$ cat config.mk
export PLATFORM = asap7
export DESIGN_NAME = timer_irq_ctrl
export DESIGN_NICKNAME = d
export VERILOG_FILES = /design/src/rtl/timer_pkg.sv /design/src/rtl/timer_irq_ctrl.sv
export SDC_FILE = /design/constraint.sdc
export NUM_CORES = 1
export LEC_CHECK = 0
export BUFFER_PORTS_ARGS = -buffer_cell BUFx2_ASAP7_75t_R
export CAP_MARGIN = 10
export CORE_MARGIN = 0.75
export CORE_UTILIZATION = 55
export CORNER = TC
export CTS_BUF_LIST = BUFx4_ASAP7_75t_R BUFx8_ASAP7_75t_R
export DETAILED_ROUTE_END_ITERATION = 6
export PLACE_DENSITY = 0.81
export SLEW_MARGIN = 10
export SYNTH_ARGS = -nofsm -noshare
export SYNTH_HDL_FRONTEND = slang
export SYNTH_SLANG_ARGS = --single-unit
$ cat constraint.sdc
# times in ps, capacitances in fF
create_clock -name clk -period 324 [get_ports clk]
set_clock_uncertainty 5 [all_clocks]
set_input_delay 48.6 -clock clk [delete_from_list [all_inputs] [get_ports clk]]
set_output_delay 48.6 -clock clk [all_outputs]
set_load 3 [all_outputs]
$ cat src/rtl/timer_pkg.sv
// Shared types and constants for the CPU timer interrupt controller.
package timer_pkg;

    typedef enum logic [1:0] {
        IDLE = 2'd0,
        GAP  = 2'd1,
        RUN  = 2'd2
    } timer_state_e;

    localparam int unsigned TMS_W_DEFAULT = 13;
    localparam int unsigned CYCLES_PER_MS = 50000;

endpackage

$ cat src/rtl/timer_irq_ctrl.sv
// Sequences millisecond periods into CPUTimer and turns its expiry flag into a sticky irq.
// Optional missed-acknowledge tracking is built only when TIMER_OVERRUN_EN is defined.
module timer_irq_ctrl
    import timer_pkg::*;
#(
    parameter int unsigned TMS_W       = TMS_W_DEFAULT,
    parameter int unsigned RESTART_GAP = 2
) (
    input  logic             clk,
    input  logic             rst,
    input  logic             wr_en,
    input  logic [TMS_W-1:0] wr_data,
    input  logic             wr_auto,
    input  logic             ack,
    input  logic             rdy,
    output logic [TMS_W-1:0] Tms,
    output logic             irq,
    output logic             busy,
    output logic             overrun
);

    localparam int unsigned          GAP_W    = $clog2(RESTART_GAP + 1);
    localparam logic [GAP_W-1:0]     GAP_LAST = GAP_W'(RESTART_GAP - 1);

    timer_state_e     r_state;
    logic [TMS_W-1:0] r_period;
    logic             r_auto;
    logic [GAP_W-1:0] r_gap_cnt;
    logic [TMS_W-1:0] r_tms;
    logic             r_irq;
    logic             r_busy;
    logic             w_expire;

    // A CPU write in the same cycle as an expiry discards that expiry.
    assign w_expire = (r_state == RUN) && rdy && !wr_en;

    always_ff @(posedge clk or negedge rst) begin
        if (!rst) begin
            r_state   <= IDLE;
            r_period  <= '0;
            r_auto    <= 1'b0;
            r_gap_cnt <= '0;
            r_tms     <= '0;
            r_irq     <= 1'b0;
            r_busy    <= 1'b0;
        end else begin
            if (wr_en) begin
                r_tms <= '0;
                if (wr_data != '0) begin
                    r_period  <= wr_data;
                    r_auto    <= wr_auto;
                    r_state   <= GAP;
                    r_gap_cnt <= '0;
                    r_busy    <= 1'b1;
                end else begin
                    r_state <= IDLE;
                    r_busy  <= 1'b0;
                end
            end else begin
                case (r_state)
                    IDLE: begin
                        r_tms  <= '0;
                        r_busy <= 1'b0;
                    end
                    GAP: begin
                        if (r_gap_cnt == GAP_LAST) begin
                            r_state <= RUN;
                            r_tms   <= r_period;
                        end else begin
                            r_gap_cnt <= r_gap_cnt + 1'b1;
                        end
                    end
                    RUN: begin
                        if (rdy) begin
                            r_state   <= r_auto ? GAP : IDLE;
                            r_busy    <= r_auto;
                            r_gap_cnt <= '0;
                            r_tms     <= '0;
                        end
                    end
                    default: begin
                        r_state <= IDLE;
                        r_tms   <= '0;
                        r_busy  <= 1'b0;
                    end
                endcase
            end

            if (w_expire)
                r_irq <= 1'b1;
            else if (ack)
                r_irq <= 1'b0;
        end
    end

`ifdef TIMER_OVERRUN_EN
    logic r_overrun;

    always_ff @(posedge clk or negedge rst) begin
        if (!rst)
            r_overrun <= 1'b0;
        else if (w_expire && r_irq)
            r_overrun <= 1'b1;
        else if (ack && r_irq)
            r_overrun <= 1'b0;
    end

    assign overrun = r_overrun;
`else
    assign overrun = 1'b0;
`endif

    assign Tms  = r_tms;
    assign irq  = r_irq;
    assign busy = r_busy;

endmodule
==> results of run 1 <==
synth_stat cells:
| cell | number | share of area |
|---|---|---|
| BUFx3_ASAP7_75t_R | 2 | 0.0079 |
| BUFx6f_ASAP7_75t_R | 1 | 0.0066 |
| OA21x2_ASAP7_75t_R | 1 | 0.0046 |
| OR4x1_ASAP7_75t_R | 2 | 0.0092 |
| OR5x1_ASAP7_75t_R | 1 | 0.0053 |
| BUFx12f_ASAP7_75t_R | 1 | 0.012 |
| AOI21x1_ASAP7_75t_R | 2 | 0.011 |
| INVx1_ASAP7_75t_R | 21 | 0.042 |
| OAI21x1_ASAP7_75t_R | 2 | 0.011 |
| DFFASRHQNx1_ASAP7_75t_R | 33 | 0.57 |
| OA31x2_ASAP7_75t_R | 2 | 0.020 |
| BUFx2_ASAP7_75t_R | 4 | 0.013 |
| AO22x1_ASAP7_75t_R | 1 | 0.0059 |
| AO21x1_ASAP7_75t_R | 15 | 0.059 |
| TIEHIx1_ASAP7_75t_R | 1 | 0.0020 |
| AND2x2_ASAP7_75t_R | 2 | 0.0079 |
| NOR2x1_ASAP7_75t_R | 16 | 0.063 |
| OAI22x1_ASAP7_75t_R | 14 | 0.092 |
| AOI221x1_ASAP7_75t_R | 1 | 0.0092 |
| OA211x2_ASAP7_75t_R | 1 | 0.0053 |
| AO211x2_ASAP7_75t_R | 1 | 0.011 |
| OR3x1_ASAP7_75t_R | 4 | 0.016 |
| NOR3x1_ASAP7_75t_R | 1 | 0.0072 |
| TIELOx1_ASAP7_75t_R | 1 | 0.0020 |
| OA33x2_ASAP7_75t_R | 1 | 0.0066 |
| OA22x2_ASAP7_75t_R | 1 | 0.0066 |
stage by stage:
step | total power (W) | cells | utilization | area [um^2]
global placement | 0.000161 | 237 | 0.679 | 26.6
detailed placement | 0.000162 | 237 | 0.679 | 26.6
finish | 0.000248 | 246 | 0.704 | 27.6
global route | 0.000257 | 246 | 0.704 | 27.6
floorplan | 0.000149 | 164 | - | 23.5
CTS | 0.000249 | 246 | 0.704 | 27.6
per-layer routing:
metal	vias up	wire, um	GRT usage
M1	543	-	-
M2	764	119	0.168
M3	100	183	0.165
M4	25	37	0.0329
M5	2	19	0.0406
M6	0	0	0
M7	-	0	0
worst max-delay path by stage:
stage	cells past startpoint	slack, ps	endpoint
after floorplan	5	66	Tms[0]
after global placement	4	59	r_state[0]
after detailed placement	4	57	r_state[0]
after CTS	5	64	Tms[11]
after global routing	5	54	Tms[4]
final	5	65	Tms[8]
sequential cells by signal, indices dropped and copies added (netlist names):
name,flops
r_state,2
r_auto,1
r_gap_cnt,2
busy,1
r_period,13
irq,1
Tms,13
cell families after synthesis:
group,Yosys count,synth area share
and+or+nand+nor,26,0.109
AOI/OAI and AO/OA,42,0.241
DFF,33,0.565
buffers and inverters,29,0.0810
other,2,0.00395
layout make-up:
class | count | share of cell area
clock buffers | 7 | 0.0311
inverters | 21 | 0.0332
multi-input cells | 68 | 0.280
well taps | 46 | 0.0485
flip-flops and latches | 33 | 0.453
clock inverters | 1 | 0.00211
repair buffers | 36 | 0.0982
tie cells | 34 | 0.0538
power by group:
| group | leakage, nW | switching (W) | internal (W) | total, W |
|---|---|---|---|---|
| registers | 5.25 | 0.00000950 | 0.0000967 | 0.000106 |
| clock network | 1.13 | 0.0000392 | 0.0000491 | 0.0000883 |
| logic | 9.83 | 0.0000316 | 0.0000217 | 0.0000533 |
| total | 16.2 | 0.0000803 | 0.000168 | 0.000248 |
==> results.md, run 1 <==
- The antenna diode instance count is 0.
- Entering global routing, the biggest net connects 34 pins.
- STA classifies the critical path startpoint as a flip-flop.
- Detailed placement finished with a half-perimeter wire length of 271 um.
- After synthesis the netlist holds a flip-flop and latch count of 33.
- The first TritonRoute pass finished after 2 iterations.
- For this run, the number of Yosys warnings is 1.
- The worst hold path passes through 2 cells.
- Leaving out fill and tap cells, the most frequent cell in the layout is BUFx2_ASAP7_75t_R.
- The combined flip-flop and latch cell area is 12.5 um^2.
- In this run, distinct cell masters in the synthesized netlist total 26.
- In the routed design, unresolved DRC markers number 0.
- For this run, the total global-route usage over all layers was measured as 0.0823.
- The die area is 61.5 um^2.
- Counting every instance in the synthesized netlist gives 132.
- The starting density of the core is 0.564.
- In this run the remaining antenna-violating nets after routing total 0.
- The setup violation total in the final timing report is 0.
- The fmax is 3870 MHz.
- The area growth from synthesis to layout is 24.8%.
- The netlist area before placement is 22.1 um^2.
- The leakage power total is 16.2 nW.
- In this run the mean area of a mapped cell was 0.168 um^2.
- The max capacitance violation total is 0.
- The global-route wire length before repair is 618 um.
- The number of buffers inserted to repair setup after CTS is 0.
- Routability-driven placement finished with a final weighted congestion of 0.488.
- Hold is met by 5.66 ps.
- The library cells used most frequently in the layout, excluding fill and tap cells, are BUFx2_ASAP7_75t_R (34), DFFASRHQNx1_ASAP7_75t_R (33), TIEHIx1_ASAP7_75t_R (33), INVx1_ASAP7_75t_R (21), NOR2x1_ASAP7_75t_R (16).
- The hold path startpoint is rdy.
- The total via count in the routed design is 1,434.
- The sequential fraction of the synthesis area is 0.565.
- The area used by multi-input combinational logic is 7.74 um^2.
- The number of cells on the worst reg-to-reg path is 5.
- The number of max-slew violations in the final report came to 0.
- Setup slack on the critical path of the routed design comes to 65.5 ps.
- The critical path goes through INVx1 -> AO211x2 -> AO21x1 -> BUFx6f -> OAI22x1.
- The height of the die is 7.84 um.
- The initial detailed-routing violation count is 33.
- The setup TNS is 0 ps.
- The critical path arrival is 288 ps.
- The startpoint identified for the worst register-to-register timing path is r_state[1].
- The setup slack of the most critical reg-to-reg path is 65 ps.
- The H-tree depth reported by CTS is 2.
- The standard-cell row count is 23.
- Along the worst path, the maximum fanout reaches 7.
- The worst-skew pair later-pin latency is 54 ps.
- The region available for standard cell placement spans 39.2 um^2.
- The count of input and output buffers is 33.
- In the finished design, the share of the clock period the worst path needs comes to 0.798.
- Buffers inserted to repair hold after CTS numbered 1.
- The maximum VDD drop is 3380 uV.
- The count of instances resized after the clock tree is built is 0.
- The global route total overflow is 0.
- Using the TritonRoute via totals, the vias-per-cell ratio works out to 5.83.
- The worst register-to-register path ends at Tms[8].
- The worst min-delay path class is in2reg.
- Timing analysis after detailed placement gives a worst setup slack of 56.8 ps.
- For the pin with the worst max-slew slack, the measured transition is 145 ps.
- Pin placement for this block handled 35 I/O pins.
- The clock net in this run drives a total of 33 sinks.
- The number of clock buffers added by TritonCTS is 5.
- After detailed routing, the total wire length is 359 um.
- The number of nets in the layout is 218.
- The floorplan die width is 7.84 um.
- The worst hold path terminates at r_state[1].
- The routed length per instance is 1.46 um.
- The largest single stage delay on the critical path is 73 ps.
- The category of the worst setup path capture point is a flip-flop.
- The master of the slowest instance on the critical path is DFFASRHQNx1_ASAP7_75t_R.
- The number of fillers in the final layout is 194.
- The number of buffers and inverters on the critical path is 2.
- Of the cells placed in the final design, the portion with a size suffix greater than 1 is 0.265.
- The required time reported for the critical path endpoint is 354 ps.
- The minimum period implied by the final worst setup slack is 259 ps.
- After clock tree synthesis, the clock-pin slew on the worst setup and hold paths is 19 ps.
- Setup repair after global routing left no endpoint under its margin.
- The final count of hold timing violations was 0.
- The run finished with clean final reports.
- The tree is rooted in a BUFx4_ASAP7_75t_R.
- The via count of the first global-routing pass was 1,411.
- In this run the tightest slew margin relative to its limit is 0.548.
- The TritonCTS clock tree is done.
- The largest delay contributor family on the critical path is compound AO/OA/AOI/OAI gates.
- The number of buffers on the longest clock path is 2.
- The most critical setup path has its startpoint at r_state[1].
- The category of the critical setup timing path is reg2reg.
- The power per cell area is 8970 mW/mm^2.
No activity file was read; power rests on OpenSTA's default activity.
==> run 2, diff against run 1 <==
--- a/config.mk
+++ b/config.mk
@@ -5,14 +5,15 @@
 export SDC_FILE = /design/constraint.sdc
 export NUM_CORES = 1
 export LEC_CHECK = 0
+export ABC_AREA = 1
 export BUFFER_PORTS_ARGS = -buffer_cell BUFx2_ASAP7_75t_R
 export CAP_MARGIN = 10
 export CORE_MARGIN = 0.75
-export CORE_UTILIZATION = 55
+export CORE_UTILIZATION = 52
 export CORNER = TC
 export CTS_BUF_LIST = BUFx4_ASAP7_75t_R BUFx8_ASAP7_75t_R
 export DETAILED_ROUTE_END_ITERATION = 6
-export PLACE_DENSITY = 0.81
+export PLACE_DENSITY = 0.79
 export SLEW_MARGIN = 10
 export SYNTH_ARGS = -nofsm -noshare
 export SYNTH_HDL_FRONTEND = slang
==> constraint.sdc (replaced) <==
# times in ps, capacitances in fF
create_clock -name clk -period 210 [get_ports clk]
set_clock_uncertainty 5 [all_clocks]
set_input_delay 31.5 -clock clk [delete_from_list [all_inputs] [get_ports clk]]
set_output_delay 31.5 -clock clk [all_outputs]
set_load 3 [all_outputs]
==> run 2 against run 1 <==
  * The flow now finishes with violations (negative setup slack)
  * Via count up 23%
  * Sequential share of layout area down 7.2 points
  * Combinational power rose to 3.7 times the previous value
  * Wire length up 17%
  * Register-to-register slack worse by 78 ps
  * Area after synthesis up 12%
  * Synthesized cell count up 27%
  * Critical path type unchanged
==> results.md, run 2 <==
- The worst setup path is launched from a flip-flop.
- Setup repair after global routing could not meet its margin everywhere.
- The leakage power total is 22.4 nW (+38%).
- The I/O pin count is 35 (unchanged).
- The global route total overflow is 0 (unchanged).
- The setup slack of the most critical reg-to-reg path was -13 ps (-78 ps).
- The top fanout value on the critical path is 3 (-4).
- The standard-cell row count is 25 (+8.7%).
- The final wirelength is 420 um (+17%).
- The total via count in the routed design is 1,762 (+23%).
- The worst-skew pair later-pin latency is 54 ps (about the same).
- The initial detailed-routing violation count is 23 (-30%).
- The number of distinct library cells after synthesis is 24 (-7.7%).
- The number of fillers in the final layout is 244 (+26%).
- Leaving out fill and tap cells, the most frequent cell in the layout is BUFx2_ASAP7_75t_R.
- The required time reported for the critical path endpoint came to 242 ps (-112 ps).
- By area the synthesized netlist is led by DFFASRHQNx1_ASAP7_75t_R (51%), OAI22x1_ASAP7_75t_R (7.7%), OAI21x1_ASAP7_75t_R (7.5%).
- In this run the worst setup path begins at r_state[0].
- The TritonCTS clock tree is done.
- The minimum period implied by the final worst setup slack is 223 ps (-36.0 ps).
- The final worst setup slack is -12.5 ps (-78.0 ps).
- The critical path goes through INVx1 -> NOR2x2 -> BUFx3 -> NOR2x1 -> AOI21x1 -> OAI21x1 -> NOR2x1 -> NOR2x1.
- The share of async-settable or async-resettable flops after synthesis was 1.00 (unchanged).
- The worst relative slew slack is 0.532 (-0.0158).
- The worst hold slack after final layout came to 6.12 ps (+0.462 ps).
- The DRC violations left is 0 (unchanged).
- The critical path capture point is r_gap_cnt[1].
- The area growth from synthesis to layout is 33.0%.
- The power per cell area was 15,100 mW/mm^2 (+69%).
- The clock sink total is 33 (unchanged).
- The number of warnings issued by yosys is 1 (unchanged).
- The setup violation total in the final timing report came to 16 (+16).
- The reg-to-reg critical path startpoint is r_state[0].
- The post-detailed-placement half-perimeter wirelength is 318 um (+17%).
- The sequential fraction of the synthesis area came to 0.506 (-0.0593).
- The floorplan core area is 46.3 um^2 (+18%).
- In the layout the commonest cells are BUFx2_ASAP7_75t_R (48), INVx1_ASAP7_75t_R (35), DFFASRHQNx1_ASAP7_75t_R (33), TIEHIx1_ASAP7_75t_R (33), OAI21x1_ASAP7_75t_R (16).
- The number of routed nets with antenna violations came to 0 (unchanged).
- The checks that failed: negative setup slack.
- The global-route wire length before repair is 731 um (+18%).
- The fraction of layout cells with a size suffix above 1 came to 0.332 (+0.0671).
- The number of max-slew violations in the final report came to 0 (unchanged).
- The netlist area before placement is 24.7 um^2 (+12%).
- The maximum VDD drop came to 3300 uV (-2.4%).
- The synthesized design spends more area on one cell type than any other, namely DFFASRHQNx1_ASAP7_75t_R.
- The total clock buffers created by CTS came to 5 (unchanged).
- The starting density of the core came to 0.534 (-0.0299).
- The flip-flop cell with the highest count after synthesis is DFFASRHQNx1_ASAP7_75t_R.
- The final count of hold timing violations is 0 (unchanged).
- The peak per-stage delay on the critical path is 63 ps (-11 ps).
- In the post-synthesis netlist, the cell with the most instances is INVx1_ASAP7_75t_R.
- The number of buffers on the longest clock path was 2 (unchanged).
- The cell repeated most along the worst path is NOR2x1_ASAP7_75t_R.
- The average instance area after synthesis was 0.148 um^2 (-12%).
- Counting instances in the post-synthesis netlist gives the leading cell types as INVx1_ASAP7_75t_R (37), DFFASRHQNx1_ASAP7_75t_R (33), NOR2x1_ASAP7_75t_R (16), OAI21x1_ASAP7_75t_R (16), AO21x1_ASAP7_75t_R (15).
- The worst min-delay path class is in2reg.
- The max capacitance violation total is 0 (unchanged).
- The count of input and output buffers is 33 (unchanged).
- The critical path arrival is 254 ps (-34 ps).
- The worst register-to-register path ends at r_gap_cnt[1].
- The category of the critical setup timing path is reg2reg.
- The fmax is 4490 MHz (+16%).
- The actual transition at the worst max-transition pin was 150 ps (+5.05 ps).
- The combined flip-flop and latch cell area is 12.5 um^2 (unchanged).
- The register clock-pin slew on the reported worst setup and hold paths is 21 ps (+2 ps).
- The post-synthesis instance total is 167 (+27%).
- The floorplan die width is 8.40 um (+7.0%).
- The setup TNS is -160 ps (-160 ps).
- The length of the first detailed-routing pass in iterations came to 3 (+1).
- The count of cells along the worst register-to-register path is 8 (+3).
- The share of the cycle needed by the critical path after routing is 1.06 (+0.262).
- The die area is 70.5 um^2 (+15%).
- The H-tree depth reported by CTS is 2 (unchanged).
- The via density per instance is 5.54 (-4.9%).
- The antenna diode instance count is 0 (unchanged).
- The area used by multi-input combinational logic is 9.26 um^2 (+20%).
- The number of register bits inferred by synthesis is 33 (unchanged).
- The proportion of netlist area held by the largest area contributor was 0.506 (-0.0593).
- The number of nets in the layout is 286 (+31%).
- The weighted congestion at the end of routability-driven global placement came to 0.514 (+5.5%).
- The root buffer cell chosen for the clock tree is BUFx4_ASAP7_75t_R.
- The overall track demand over capacity in global routing is 0.0828 (+0.000464).
- The height of the die is 8.40 um (+7.0%).
- The pin count of the biggest net entering global routing is 34 (unchanged).
- The via count of the first global-routing pass is 1,691 (+20%).
- The slowest stage of the critical path belongs to the cell DFFASRHQNx1_ASAP7_75t_R.
- The category of the worst setup path capture point is a flip-flop.
- The run finished, with violations left.
- The routed length per instance is 1.32 um (-9.5%).
## run 2: through the flow
stage	worst slack (ps)	area [um^2]	cells	utilization	total power (W)
floorplan	-25.3	26.1	199	-	0.000322
detailed placement	-14.0	30.9	294	0.668	0.000378
global placement	-12.2	30.9	294	0.668	0.000376
global route	-22.2	32.9	318	0.711	0.000519
finish	-12.5	32.9	318	0.711	0.000498
CTS	-11.4	32.8	317	0.709	0.000500
## run 2: area by class of cell
cell class | count | share of cell area
clock buffers | 6 | 0.0186
clock inverters | 2 | 0.00355
inverters | 39 | 0.0536
multi-input cells | 85 | 0.281
flip-flops and latches | 33 | 0.380
well taps | 50 | 0.0443
tie cells | 34 | 0.0452
repair buffers | 69 | 0.173
## run 2: cell families (layout without fill, tap and decap cells)
logic type | after synthesis | in the layout | synth area share
and+or+nand+nor | 33 | 33 | 0.130
buffers and inverters | 47 | 116 | 0.119
other | 2 | 34 | 0.00354
DFF | 33 | 33 | 0.506
AOI/OAI and AO/OA | 52 | 52 | 0.242
## run 2: report_power, final
group | leakage (nW) | internal (W) | total, W | switching (W)
Sequential | 5.28 | 0.000168 | 0.000187 | 0.0000191
Clock | 0.819 | 0.0000537 | 0.000115 | 0.0000616
Combinational | 16.3 | 0.0000858 | 0.000195 | 0.000110
## run 2: worst min-delay path by stage
stage	slack (ps)	from	cells past startpoint	endpoint
6_report	6	wr_data[12]	4	r_period[12]
5_1_grt	5	wr_data[11]	4	r_period[11]
4_1_cts	0.07	rdy	2	irq
3_5_place_dp	49	wr_auto	3	r_auto
3_3_place_gp	48	wr_auto	3	r_auto
2_1_floorplan	5	rst	0	Tms[0]
## run 2: per-layer routing
layer	vias to the layer above	GRT usage	wire length [um]
M7	-	0	0
M6	0	0	0
M5	0	0.0227	12
M4	19	0.0343	40
M3	98	0.168	207
M2	958	0.180	158
M1	687	-	-
## run 2: timing repair
action,CTS,global route
pin swaps,4,2
gates resized for setup,1,1
hold buffers,14,1
endpoints found under the setup margin,17,17
endpoints found under the hold margin,46,1
setup buffers,1,0
## run 2: critical path, delay by kind of cell, from the launching register on
| family | cells | cell delay [ps] |
|---|---|---|
| AOI/OAI and AO/OA | 2 | 38 |
| buffers and inverters | 2 | 42 |
| DFF | 1 | 63 |
| and+or+nand+nor | 4 | 57 |
==> run 3, diff against run 2 <==
--- a/config.mk
+++ b/config.mk
@@ -6,14 +6,14 @@
 export NUM_CORES = 1
 export LEC_CHECK = 0
 export ABC_AREA = 1
-export BUFFER_PORTS_ARGS = -buffer_cell BUFx2_ASAP7_75t_R
 export CAP_MARGIN = 10
 export CORE_MARGIN = 0.75
-export CORE_UTILIZATION = 52
+export CORE_UTILIZATION = 55
 export CORNER = TC
 export CTS_BUF_LIST = BUFx4_ASAP7_75t_R BUFx8_ASAP7_75t_R
 export DETAILED_ROUTE_END_ITERATION = 6
-export PLACE_DENSITY = 0.79
+export DONT_BUFFER_PORTS = 1
+export PLACE_DENSITY = 0.76
 export SLEW_MARGIN = 10
 export SYNTH_ARGS = -nofsm -noshare
 export SYNTH_HDL_FRONTEND = slang
==> run 3 against run 2 <==
  * The run still ends with negative setup slack unresolved
  * Wire length grew 11%
  * Combinational power grew 4%
  * Critical path depth shrank 2
  * Sequential share of layout area grew 0.084 points
  * Critical path type unchanged
==> results.md, run 3 (synthesized netlist as in run 2, its figures left out) <==
- The peak per-stage delay on the critical path came to 66 ps (+4 ps).
- The number of fillers in the final layout came to 216 (-11%).
- Leaving out fill and tap cells, the most frequent cells in the layout are BUFx2_ASAP7_75t_R (49), INVx1_ASAP7_75t_R (34), DFFASRHQNx1_ASAP7_75t_R (33), TIEHIx1_ASAP7_75t_R (33), OAI21x1_ASAP7_75t_R (16).
- The minimum period implied by the final worst setup slack is 225 ps (+1.98 ps).
- The floorplan core area is 43.4 um^2 (-6.3%).
- The required time reported for the critical path endpoint is 240 ps (-2 ps).
- The worst setup path is launched from a flip-flop.
- The initial detailed-routing violation count is 12 (-48%).
- The leakage power total was 21.6 nW (-3.8%).
- The pin count of the biggest net entering global routing is 34 (unchanged).
- The most common cell after layout, fill and taps aside is BUFx2_ASAP7_75t_R.
- The count of cells along the worst register-to-register path is 6 (-2).
- The depth of the worst hold-timing path is 4 (unchanged).
- The count of input and output buffers is 0 (-100%).
- The worst relative slew slack is 0.557 (+0.0248).
- The post-detailed-placement half-perimeter wirelength came to 303 um (-4.6%).
- The overall power was 0.000520 W (+4.4%).
- The final count of hold timing violations came to 0 (unchanged).
- The area growth from synthesis to layout is 32.7%.
- The length of the first detailed-routing pass in iterations is 3 (unchanged).
- The starting density of the core was 0.570 (+0.0357).
- The clock sink total is 33 (unchanged).
- The share of the cycle needed by the critical path after routing is 1.07 (+0.00942).
- The category of the critical setup timing path is reg2reg.
- The final worst setup slack is -14.5 ps (-1.98 ps).
- The global route total overflow came to 0 (unchanged).
- The worst hold slack after final layout is 2.69 ps (-3.44 ps).
- The largest delay contributor family on the critical path is flip-flops.
- The hold path startpoint is wr_auto.
- The fmax is 4450 MHz (-0.88%).
- The number of max-slew violations in the final report came to 0 (unchanged).
- The worst-skew pair later-pin latency is 54 ps (about the same).
- The I/O pin count is 35 (unchanged).
- The number of buffers on the longest clock path is 2 (unchanged).
- The number of buffers and inverters on the critical path came to 2 (unchanged).
- The max capacitance violation total is 0 (unchanged).
- The register clock-pin slew on the reported worst setup and hold paths is 21 ps (about the same).
- The routed length per instance is 1.50 um (+13%).
- The critical path arrival is 254 ps (about the same).
- The fraction of layout cells with a size suffix above 1 is 0.337 (+0.00503).
- The number of nets in the layout is 282 (-1.4%).
- The worst min-delay path class is in2reg.
- The signal on the critical path passes through BUFx3 -> NOR2x2 -> NAND2x2 -> OR3x2 -> BUFx6f -> OAI22x1.
- The DRC violations left is 0 (unchanged).
- The antenna diode instance count is 0 (unchanged).
- The total clock buffers created by CTS is 5 (unchanged).
- The power per cell area came to 15,800 mW/mm^2 (+4.6%).
- The worst setup path is captured at a flip-flop.
- The H-tree depth reported by CTS came to 2 (unchanged).
- The via count of the first global-routing pass is 1,806 (+6.8%).
- The path with the worst hold slack has its endpoint at r_auto.
- The top fanout value on the critical path is 7 (+4).
- The overall track demand over capacity in global routing is 0.0943 (+0.0115).
- TritonCTS built the clock tree.
- The total via count in the routed design is 1,784 (+1.2%).
- Setup repair after global routing could not meet its margin everywhere.
- The global-route wire length before repair is 799 um (+9.3%).
- The die area is 67.3 um^2 (-4.5%).
- The floorplan die width was 8.21 um (-2.3%).
- The maximum VDD drop is 3110 uV (-5.8%).
- The run finished, with violations left.
- The root buffer cell chosen for the clock tree is BUFx4_ASAP7_75t_R.
- The final wirelength was 467 um (+11%).
- The destination of the worst register-to-register timing path is Tms[7].
- The number of routed nets with antenna violations is 0 (unchanged).
- The actual transition at the worst max-transition pin is 142 ps (-7.95 ps).
- The reg-to-reg critical path startpoint is r_state[0].
- The setup violation total in the final timing report was 17 (+1).
- The final reports fail on negative setup slack.
- The standard-cell row count is 24 (-4.0%).
- The height of the die came to 8.21 um (-2.3%).
- The setup slack of the most critical reg-to-reg path was -15 ps (-2 ps).
- Among all stages on the critical path, the largest delay is contributed by DFFASRHQNx1_ASAP7_75t_R.
- The via density per instance is 5.72 (+3.2%).
- The weighted congestion at the end of routability-driven global placement was 0.544 (+5.8%).
[run 3: cell types whose count changed in the layout (fill, tap and decap cells not counted), sizes merged]
cell,delta
BUF,-3
INV,-1
[run 3: power by group]
| group | internal (W) | switching (W) |
|---|---|---|
| Sequential | 0.000168 | 0.0000196 |
| Combinational | 0.0000883 | 0.000113 |
| Clock | 0.0000691 | 0.0000613 |
[run 3: through the flow]
step,setup TNS [ps],utilization,area (um^2),instances,worst slack [ps]
floorplan,-259,-,26.1,199,-25.3
CTS,-169,0.752,32.6,311,-13.6
detailed placement,-241,0.640,27.8,252,-18.3
finish,-176,0.756,32.8,312,-14.5
global route,-261,0.756,32.8,312,-18.5
global placement,-214,0.640,27.8,252,-16.4
[run 3: repair_timing]
action | in CTS | in global routing
pin swaps | 4 | 4
hold endpoints to repair | 52 | 0
setup endpoints to repair | 17 | 17
gates resized for setup | 5 | 2
setup buffers | 2 | 1
hold buffers | 49 | 0
[run 3: area by class of cell]
type	instances	area, um^2	area share
well taps	48	1.40	0.0426
multi-input cells	85	9.43	0.287
inverters	39	1.78	0.0542
clock buffers	7	0.787	0.0240
repair buffers	65	5.35	0.163
tie cells	34	1.49	0.0453
clock inverters	1	0.0729	0.00222
flip-flops and latches	33	12.5	0.381
[run 3: worst register-to-register path: cells and delay by family, from the launching register on]
family	cells	stage delay, ps
and+or+nand+nor	3	67
DFF	1	66
buffers and inverters	2	52
AOI/OAI and AO/OA	1	16
[run 3: worst max-delay path by stage]
stage / cells after the start / slack [ps] / startpoint / endpoint
finish: 6 / -15 / r_state[0] / Tms[7]
floorplan: 6 / -25 / r_state[0] / Tms[0]
global route: 6 / -19 / r_state[0] / Tms[6]
global placement: 6 / -16 / r_state[0] / Tms[7]
detailed placement: 6 / -18 / r_state[0] / Tms[7]
CTS: 6 / -14 / r_state[0] / Tms[12]
[run 3: metal layers]
layer  GRT usage  up-vias  wire length (um)
M1             -      679                 -
M2         0.208      983               170
M3         0.198       98               238
M4        0.0301       24                42
M5        0.0240        0                16
M6             0        0                 0
M7             0        -                 0
